<file path="src/rtl/id_ex_stage.sv">
// -----------------------------------------------------------------------------
// id_ex_stage
//
// ID/EX pipeline register for a 5-stage RISC-style pipeline, with operand
// forwarding into the execute stage.
//
// The stage registers capture the decoded instruction from ID once per cycle.
// Each register is updated with this priority: reset, then flush (which
// inserts a bubble), then stall (which holds), then capture.
//
// While the stage is stalled it still watches the write-back port. A result
// retiring to one of its source registers is copied into the stored operand,
// so that value is not lost when the writer leaves MEM/WB. The same bypass
// applies at capture time, because the register file read in ID does not
// yet contain the value being written back in that cycle.
//
// Ports
//   clk, rst                      clock and synchronous active-high reset
//   stall, flush                  hold / bubble control from hazard logic
//   id_valid, id_pc, id_imm       decoded instruction from ID
//   id_rdata1, id_rdata2          register file read data
//   id_rs1, id_rs2, id_rd         register specifiers
//   id_aluctrl                    ALU opcode (ADD=0000 .. SLTU=1001)
//   id_alusrc                     1: src2 = immediate
//   id_asel_pc                    1: src1 = pc
//   id_regwrite                   instruction writes rd
//   exm_regwrite, exm_rd,
//   exm_result                    EX/MEM forwarding source
//   mwb_regwrite, mwb_rd,
//   mwb_result                    MEM/WB write-back and forwarding source
//   ex_valid, ex_pc, ex_rd,
//   ex_regwrite                   registered EX-stage control
//   src1, src2, aluctrl           ALU operands and opcode
//   ex_storedata                  forwarded rs2 value for stores
// -----------------------------------------------------------------------------
module id_ex_stage #(
   parameter int DATA_W = 32
) (
   input  logic              clk,
   input  logic              rst,
   input  logic              stall,
   input  logic              flush,
   input  logic              id_valid,
   input  logic [DATA_W-1:0] id_pc,
   input  logic [DATA_W-1:0] id_imm,
   input  logic [DATA_W-1:0] id_rdata1,
   input  logic [DATA_W-1:0] id_rdata2,
   input  logic [4:0]        id_rs1,
   input  logic [4:0]        id_rs2,
   input  logic [4:0]        id_rd,
   input  logic [3:0]        id_aluctrl,
   input  logic              id_alusrc,
   input  logic              id_asel_pc,
   input  logic              id_regwrite,
   input  logic              exm_regwrite,
   input  logic [4:0]        exm_rd,
   input  logic [DATA_W-1:0] exm_result,
   input  logic              mwb_regwrite,
   input  logic [4:0]        mwb_rd,
   input  logic [DATA_W-1:0] mwb_result,
   output logic              ex_valid,
   output logic [DATA_W-1:0] ex_pc,
   output logic [4:0]        ex_rd,
   output logic              ex_regwrite,
   output logic [DATA_W-1:0] src1,
   output logic [DATA_W-1:0] src2,
   output logic [3:0]        aluctrl,
   output logic [DATA_W-1:0] ex_storedata
);

   logic              vld_p0;
   logic [DATA_W-1:0] pc_p0;
   logic [DATA_W-1:0] imm_p0;
   logic [DATA_W-1:0] rdata1_p0;
   logic [DATA_W-1:0] rdata2_p0;
   logic [4:0]        rs1_p0;
   logic [4:0]        rs2_p0;
   logic [4:0]        rd_p0;
   logic [3:0]        aluctrl_p0;
   logic              alusrc_p0;
   logic              asel_pc_p0;
   logic              regwrite_p0;

   logic [DATA_W-1:0] fwd1;
   logic [DATA_W-1:0] fwd2;

   // A producer matches a source register only when it actually writes and
   // its destination is not x0, which always reads as zero.
   function automatic logic hit(input logic       we,
                                input logic [4:0] wrd,
                                input logic [4:0] rs);
      return we && (wrd != 5'd0) && (wrd == rs);
   endfunction

   // The younger EX/MEM result takes precedence over MEM/WB.
   function automatic logic [DATA_W-1:0] fwd_sel(input logic [4:0]        rs,
                                                 input logic [DATA_W-1:0] stored,
                                                 input logic              e_we,
                                                 input logic [4:0]        e_rd,
                                                 input logic [DATA_W-1:0] e_res,
                                                 input logic              w_we,
                                                 input logic [4:0]        w_rd,
                                                 input logic [DATA_W-1:0] w_res);
      if (hit(e_we, e_rd, rs))
         return e_res;
      else if (hit(w_we, w_rd, rs))
         return w_res;
      else
         return stored;
   endfunction

   // ---- ID -> EX stage boundary ----
   always_ff @(posedge clk) begin
      if (rst || flush) begin
         vld_p0      <= 1'b0;
         pc_p0       <= '0;
         imm_p0      <= '0;
         rdata1_p0   <= '0;
         rdata2_p0   <= '0;
         rs1_p0      <= 5'd0;
         rs2_p0      <= 5'd0;
         rd_p0       <= 5'd0;
         aluctrl_p0  <= 4'b0000;
         alusrc_p0   <= 1'b0;
         asel_pc_p0  <= 1'b0;
         regwrite_p0 <= 1'b0;
      end else if (stall) begin
         if (hit(mwb_regwrite, mwb_rd, rs1_p0))
            rdata1_p0 <= mwb_result;
         if (hit(mwb_regwrite, mwb_rd, rs2_p0))
            rdata2_p0 <= mwb_result;
      end else begin
         vld_p0      <= id_valid;
         pc_p0       <= id_pc;
         imm_p0      <= id_imm;
         rdata1_p0   <= hit(mwb_regwrite, mwb_rd, id_rs1) ? mwb_result : id_rdata1;
         rdata2_p0   <= hit(mwb_regwrite, mwb_rd, id_rs2) ? mwb_result : id_rdata2;
         rs1_p0      <= id_rs1;
         rs2_p0      <= id_rs2;
         rd_p0       <= id_rd;
         aluctrl_p0  <= id_aluctrl;
         alusrc_p0   <= id_alusrc;
         asel_pc_p0  <= id_asel_pc;
         regwrite_p0 <= id_regwrite;
      end
   end

   // ---- EX stage operand selection ----
   always_comb begin
      fwd1 = fwd_sel(rs1_p0, rdata1_p0, exm_regwrite, exm_rd, exm_result,
                     mwb_regwrite, mwb_rd, mwb_result);
      fwd2 = fwd_sel(rs2_p0, rdata2_p0, exm_regwrite, exm_rd, exm_result,
                     mwb_regwrite, mwb_rd, mwb_result);
   end

   assign src1         = asel_pc_p0 ? pc_p0 : fwd1;
   assign src2         = alusrc_p0 ? imm_p0 : fwd2;
   assign ex_storedata = fwd2;
   assign aluctrl      = aluctrl_p0;
   assign ex_pc        = pc_p0;
   assign ex_rd        = rd_p0;
   assign ex_valid     = vld_p0;
   assign ex_regwrite  = regwrite_p0 & vld_p0;

endmodule

</file>
<file path="config.mk">
export PLATFORM = asap7
export DESIGN_NAME = id_ex_stage
export DESIGN_NICKNAME = d
export VERILOG_FILES = /design/src/rtl/id_ex_stage.sv
export SDC_FILE = /design/constraint.sdc
export NUM_CORES = 1
export LEC_CHECK = 0
export ABC_AREA = 1
export BUFFER_PORTS_ARGS = -buffer_cell BUFx2_ASAP7_75t_R
export CAP_MARGIN = 15
export CORE_MARGIN = 1
export CORE_UTILIZATION = 55
export CORNER = WC
export DETAILED_ROUTE_END_ITERATION = 12
export PLACE_DENSITY = 0.94
export REMOVE_ABC_BUFFERS = 1
export SYNTH_ARGS = -nofsm -noshare
export SYNTH_HDL_FRONTEND = slang
export SYNTH_SLANG_ARGS = --single-unit
</file>
<file path="constraint.sdc">
# times in ps, capacitances in fF
create_clock -name clk -period 575 [get_ports clk]
set_clock_uncertainty 10 [all_clocks]
set_input_delay 57.5 -clock clk [delete_from_list [all_inputs] [get_ports clk]]
set_output_delay 57.5 -clock clk [all_outputs]
set_load 5 [all_outputs]
</file>
# Word level (Yosys, flattened, before mapping)
# Cells that the tools add are included.
# word_totals
in_bits	231
elab_cells	40
out_inout_bits	139
reg_bits	151
# classes
n_eq_ne	6
bitwise	1
muxes	10
reduce_logical	11
# op_table
operator	n
2-to-1 mux 32 bit	10
equality test 5 bit	6
nonzero test 5 bit	2
logical AND 1 bit	8
bitwise AND 1 bit	1
logical OR 1 bit	1

# Logic depth before layout (Yosys ltp)
# Gate-level depths: netlist of the first run.
# depth
ltp_word	6
mapped_depth	11
mapped_depth_nobuf	8

# Least setup slack after synthesis of the first run
# No wires, ideal clock.
# synth_timing
kind	register to output
start	reg rs2_p0[0]
end	out src2[10]
required_time_ps	507.5
path_buffers	1
arrival_time_ps	403.7
slack_ps	103.8
path_stages_with_launch	9
cell_sequence	DFFHQNx1 XNOR2x2 NOR2x2 NAND3x1 BUFx2 OAI21x1 NAND2x1 AOI21x1 AOI21x1
# synth_via
elab_chain_cells	5
elab_cells_between_ends	7
classes_between	eq/ne: 2; mux: 3; reduce/logical: 2
# synth_lines
item	line_no	source
from (decl)	77	logic [4:0] rs2_p0;
from (signal assigned)	139	rs2_p0 <= id_rs2;
equality test 5 bit	92	return we && (wrd != 5'd0) && (wrd == rs);
logical AND 1 bit	92	
2-to-1 mux 32 bit	--	
2-to-1 mux 32 bit (*)	104	if (hit(e_we, e_rd, rs))
2-to-1 mux 32 bit (*)	157	assign src2 = alusrc_p0 ? imm_p0 : fwd2;
to (decl)	66	output logic [DATA_W-1:0] src2,
# Every way passes the cells marked *; elsewhere a longest branch is shown, timed or not.

# Worst setup path in the final report of the first run
# layout_timing
start	reg rs2_p0[0]
end	out src2[25]
# Same word-level chain as after synthesis.

==> impl_results.md, run 1 <==
* Gr usage total at 0.160
* Post-Place Setup Slack at about 18 ps
* Clock sink count at around 150
* Critical Path AT at between 500 and 600 ps
* Mapped Avg Cell Area at 0.115 sq um
* Setup ws final at -80.5 ps
* DRC at 0
* M3 Wirelength at ~2700 microns
* Die ar. at approximately 380 sq um
* Vias in the first global route at about 15000
* Crit Path Category: flop to output port
* Unique cell type count in the Yosys netlist at 25
* CP Capture Type: output port
* Post-synthesis async set-or-reset flop share at 0
* Fraction of power spent switching nets at 0.308
* Pin count of the biggest net entering global routing at 88
* Final period utilization at 1.14
* Failing checks: negative setup slack
* Mapped Cells at 1452
* IO Pins at 370
* Sequential share of power at 0.341
* PD cells at ~3400 mW/mm^2
* Combinational Power Share at 0.297
* Core area at 300 sq um
* Post-Route WL at around 5400 microns
* Max Fclk at 1530 MHz
* Worst-path maximum fanout at 16
* DP HPWL at about 3200 microns
* Leading cell types in the layout, fill and taps excluded: BUFx2 (544), INVx1 (203), AOI21x1 (161)
* Wire length per cell at about 2.5 microns
* RSZ-0062 raised after global routing: true
* Fin util at 0.760
* Setup-failing EPs final at 96
* Clock network power share at 0.362
* #FFs+latches synth at roughly 150
* Mapped Area at between 150 and 200 sq um
* Total gr overflow at 0
* Starting density of the core at 0.557
* Worst-Margin Slew at 245 ps
* Die height at 19.4 microns
* Placed cells at about 1900
* Static leakage at between 3 and 4 uW
* H-tree Lvls at 4
* Yosys Warn Count at 1
* Min cycle time layout at between 600 and 700 ps
* Slew margin rel. at 0.235
* Vias at roughly 16000
* Final net count at ~2300
* GP Congestion at around 0.58
* M2 WL at 1550 microns
* Max VDD drop at about 1.7 mV
* Area Overhead vs Synth at 36.4%
* First-pass DRT Iterations at 4
* Worst Hold Class: primary input to flop
* Final Hold Viols at 0
* Slew Limit Fails at 0
* Outcome: finished, violations left
* Most used DFF post-synth: DFFHQNx1
* Fin cells at roughly 2200
* Row cnt at between 60 and 70
* Fillers at 1008
* Root Buffer: BUFx4
* TritonCTS clock tree: built
* CP required at between 500 and 600 ps
* Switching Power at around 240 uW
* First-pass GRT wire length at slightly below 8000 microns
* Most common library cell in the layout ignoring fill and taps: BUFx2
* Clk slew on worst S/H paths at 26 ps
* CP startpoint kind: flop
* M4 wire len at between 700 and 800 microns
* Starting DRT DRC Count at around 240
* Pint at 527 uW
* Sequential area share after synthesis at 0.263
* Max Buffers Root-to-Sink at 2
* Clock buffer count from CTS at 17
* ANT cells at 0
* Antenna Violating Nets Remaining at 0
* Post-DR vias/cell at just over 7
* Maxcap violations at 0
* Hold_ws at between 5 and 6 ps
* DIE WIDTH at 19.4 microns
* Clock Latency Late Sink at ~130 ps
* Share of layout cells above drive strength 1 at 0.515
* # port buffers at 369
## per-stage QoR
step                      TNS, ps  area [sq um]  total power (uW)
final                       -6347           228               766
after CTS                   -4813           219               747
after global placement          0           192               453
after floorplan            -98227           157               413
after global routing        -8012           228               779
after detailed placement        0           192               455
## area by class of cell
| type | count | area [sq um] | area share |
|---|---|---|---|
| Multi-Input combinational cell | 973 | 108 | 0.473 |
| Clock inverter | 5 | 0.452 | 0.00198 |
| Inverter | 208 | 9.27 | 0.0406 |
| Sequential cell | 151 | 44.1 | 0.193 |
| Timing Repair Buffer | 698 | 56.9 | 0.249 |
| Clock buffer | 27 | 5.82 | 0.0255 |
| Tap cell | 128 | 3.73 | 0.0163 |
## cells in the mapped netlist, drive strengths merged (12+ instances only)
| library cell | number | area share |
|---|---|---|
| INV | 208 | 0.055 |
| AND2 | 65 | 0.034 |
| AOI21 | 161 | 0.11 |
| BUF | 120 | 0.060 |
| OA211 | 12 | 0.0084 |
| OAI21 | 130 | 0.091 |
| NOR2 | 143 | 0.075 |
| AO21 | 32 | 0.017 |
| OA21 | 150 | 0.091 |
| NAND2 | 172 | 0.090 |
| XNOR2 | 18 | 0.017 |
| XOR2 | 14 | 0.013 |
| NAND3 | 69 | 0.068 |
| DFFHQN | 151 | 0.26 |
## flip-flops by register name, indices dropped and copies added (netlist names)
name and cells:
aluctrl 4, alusrc_p0 1, asel_pc_p0 1, ex_pc 32, ex_rd 5, ex_valid 1, imm_p0 32, rdata1_p0 32
rdata2_p0 32, regwrite_p0 1, rs1_p0 5, rs2_p0 5
## worst paths after layout
path,start,endpoint,slack [ps],cells after the start
max,rs2_p0[0],src2[25],-81,8
min,id_imm[14],imm_p0[14],5,4
max reg2reg,rs2_p0[3],rdata2_p0[14],69,11
min reg2reg,imm_p0[11],imm_p0[11],92,2
## worst max-delay path: stages, from the launching register on
cell      delay [ps]
DFFHQNx1         106
XNOR2x2           60
NOR2x2            28
BUFx4             72
NAND3x1           55
NAND2x1           30
AOI21x1           29
AOI21x1           18
BUFx3             48
## cell families after synthesis
logic type,Yosys count,share of synthesized area
flip-flops,151,0.263
buffers and inverters,328,0.115
XOR/XNOR,32,0.0307
AND/OR/NAND/NOR,455,0.271
AO/OA/AOI/OAI,486,0.320
## routing by layer
| layer | global-route usage | vias up |
|---|---|---|
| M6 | 0 | 0 |
| M5 | 0.0613 | 4 |
| M2 | 0.318 | 8226 |
| M7 | 0 | - |
| M1 | - | 5802 |
| M3 | 0.341 | 1552 |
| M4 | 0.0553 | 336 |
## repair_timing
item                                   in CTS  in global routing
setup endpoints to repair                  96                 96
resized for setup                         183                 62
gates cloned                                7                  4
pin swaps                                  14                 69
hold buffers                              188                 31
setup buffers                              19                 44
endpoints found under the hold margin     151                 31
## power by group through the flow
| stage | clock [uW] | combinational [uW] | sequential, uW |
|---|---|---|---|
| floorplan | 0 | 143 | 270 |
| global placement | 0 | 184 | 268 |
| detailed placement | 0 | 186 | 269 |
| CTS | 274 | 212 | 261 |
| global route | 284 | 234 | 261 |
| finish | 277 | 228 | 261 |
Power figures use the tool's default switching activity.
==> run 2, diff against run 1 <==
Settings changed: CORE_UTILIZATION 55 to 40, PLACE_DENSITY 0.94 to 0.75, SETUP_SLACK_MARGIN set to 2.0.
==> run 2 against run 1 <==
  * The flow still finishes with violations (negative setup slack)
  * Worst hold slack better by 9.1 ps
  * Sequential cell count unchanged
  * Fmax grew 0.31%
  * Non-clock buffer count up 171
  * Utilization decreased by 18 points
  * First-iteration DRC count shrank 31%
==> impl_results.md, run 2 (synthesized netlist as in run 1, its figures left out) <==
* Setup ws final at -78.5 ps (+2.04 ps)
* Clk slew on worst S/H paths at 26 ps (about the same)
* Total gr overflow at 0 (unchanged)
* Post-DR vias/cell at 6.69 (-8.0%)
* Clock sink count at 151 (unchanged)
* CP Launch Point: rs2_p0[3]
* Hold_ws at 14.5 ps (+9.11 ps)
* Kind of cell adding the most delay to the critical path: simple AND/OR/NAND/NOR gates
* Crit Reg-Reg Startpoint: rs1_p0[2]
* M3 GRT Util at 0.258 (-0.0831)
* Total Neg Setup Slack at -5847 ps (+500 ps)
* CP required at 507 ps (about the same)
* Final period utilization at 1.14 (-0.00355)
* CP max-delay cell: DFFHQNx1
* HP Start: mwb_result[2]
* TritonCTS clock tree: built
* Final net count at 2451 (+7.5%)
* Maxcap violations at 0 (unchanged)
* Max VDD drop at 2.48 mV (+47%)
* Vias in the first global route at 15600 (+4.4%)
* Most common library cell in the layout ignoring fill and taps: BUFx2
* Critical Path AT at 586 ps (-2 ps)
* ANT cells at 0 (unchanged)
* CP peak stage delay at 102 ps (-4 ps)
* Slew margin rel. at 0.191 (-0.0440)
* Worst Hold Class: primary input to flop
* Gr busiest metal: M3
* Gr usage total at 0.124 (-0.0355)
* Static leakage at 3.35 uW (+4.0%)
* Failing checks: negative setup slack
* Die ar. at 504 sq um (+33%)
* Max Fclk at 1530 MHz (+0.31%)
* Starting DRT DRC Count at 164 (-31%)
* DRC at 0 (unchanged)
* Min cycle time layout at 653 ps (-2.04 ps)
* First-pass GRT wire length at 7930 microns (+2.4%)
* Starting density of the core at 0.405 (-0.152)
* # port buffers at 369 (unchanged)
* Cell Chain, Critical Path: XOR2x2 > NAND3x1 > NOR2x2 > BUFx12f > NAND3x1 > NAND2x1 > AOI21x1 > AOI21x1 > BUFx3
* Clock buffer count from CTS at 17 (unchanged)
* GR Util M4 at 0.0511 (-0.00425)
* Final Hold Viols at 0 (unchanged)
* Global Route M2 Usage at 0.256 (-0.0616)
* Outcome: finished, violations left
* Row cnt at 75 (+17%)
* DIE WIDTH at 22.5 microns (+15%)
* Slew Limit Fails at 0 (unchanged)
* Vias at 15900 (+0.13%)
* First-pass DRT Iterations at 4 (unchanged)
* Share of layout cells above drive strength 1 at 0.547 (+0.0318)
* Post-Route WL at 5170 microns (-4.6%)
* CP startpoint kind: flop
* GP Congestion at 0.559 (-3.7%)
* Pin count of the biggest net entering global routing at 88 (unchanged)
* PD cells at 3350 mW/mm^2 (-0.10%)
* DP HPWL at 3330 microns (+5.0%)
* Root Buffer: BUFx4
* Max Buffers Root-to-Sink at 2 (unchanged)
* Leading cell types in the layout, fill and taps excluded: BUFx2 (753), INVx1 (203), AOI21x1 (161)
* Worst-Margin Slew at 259 ps (+14.1 ps)
* IO Pins at 370 (unchanged)
* Clock Latency Late Sink at 134 ps (+7 ps)
* Core area at 413 sq um (+38%)
* Worst-path maximum fanout at 15 (-1)
* Setup-failing EPs final at 96 (unchanged)
* Worst Path Buf+Inv at 2 (unchanged)
* Area Overhead vs Synth at 43.7%
* Wire length per cell at 2.17 microns (-12%)
* Antenna Violating Nets Remaining at 0 (unchanged)
* CP Capture Type: output port
* RSZ-0062 raised after global routing: true
* Power, Total at 807 uW (+5.3%)
* Crit Path Category: flop to output port
* H-tree Lvls at 4 (unchanged)
* Die height at 22.5 microns (+15%)
run 2: worst register-to-register path, delay by kind of cell, from the launching register on:
| kind | cells | stage delay, ps |
|---|---|---|
| AOI/OAI and AO/OA | 1 | 24 |
| xor gates and xnor gates | 1 | 53 |
| buffers and inverters | 3 | 146 |
| DFF | 1 | 93 |
| and+or+nand+nor | 5 | 145 |
run 2: final timing paths:
check                        to  slack, ps  cells past startpoint
setup / recovery       src2[10]        -78                      9
hold / removal     rdata1_p0[2]         14                      5
setup reg to reg  rdata1_p0[16]         83                     10
hold reg to reg        ex_rd[3]         92                      2
run 2: what timing repair did:
item / in CTS / in global routing
gates cloned: 4 / 1
gates resized for setup: 165 / 12
endpoints found under the setup margin: 96 / 96
setup buffers: 21 / 5
endpoints found under the hold margin: 151 / 11
hold buffers: 394 / 26
pin swaps: 16 / 12
run 2: area by class of cell:
type                       count  area, sq um
inverter                     208         9.27
timing repair buffer         869         68.5
tap                          150         4.37
multi-input combinational    973          107
clock buffer                  29         6.87
clock inverter                 3        0.248
fill                        1839          173
sequential                   151         44.1
run 2: metrics by stage:
stage	util	worst slack [ps]	std cells	instance area, sq um
2_1_floorplan	-	-485	1332	157
3_3_place_gp	0.470	47.0	1900	194
3_5_place_dp	0.470	40.5	1900	194
4_1_cts	0.575	-78.7	2351	238
5_1_grt	0.582	-109	2383	241
6_report	0.582	-78.5	2383	241
run 2: power by group:
part	switching, uW	total [uW]	leakage, uW	internal, uW
logic	123	236	2.80	111
clock network	107	309	0.149	202
registers	4.67	261	0.401	256
total	234	807	3.35	569
run 2: metal layers:
layer	vias to the layer above	wire length (microns)
M4	238	665
M7	-	0
M1	6146	-
M3	1130	2540
M5	0	224
M6	0	0
M2	8426	1740
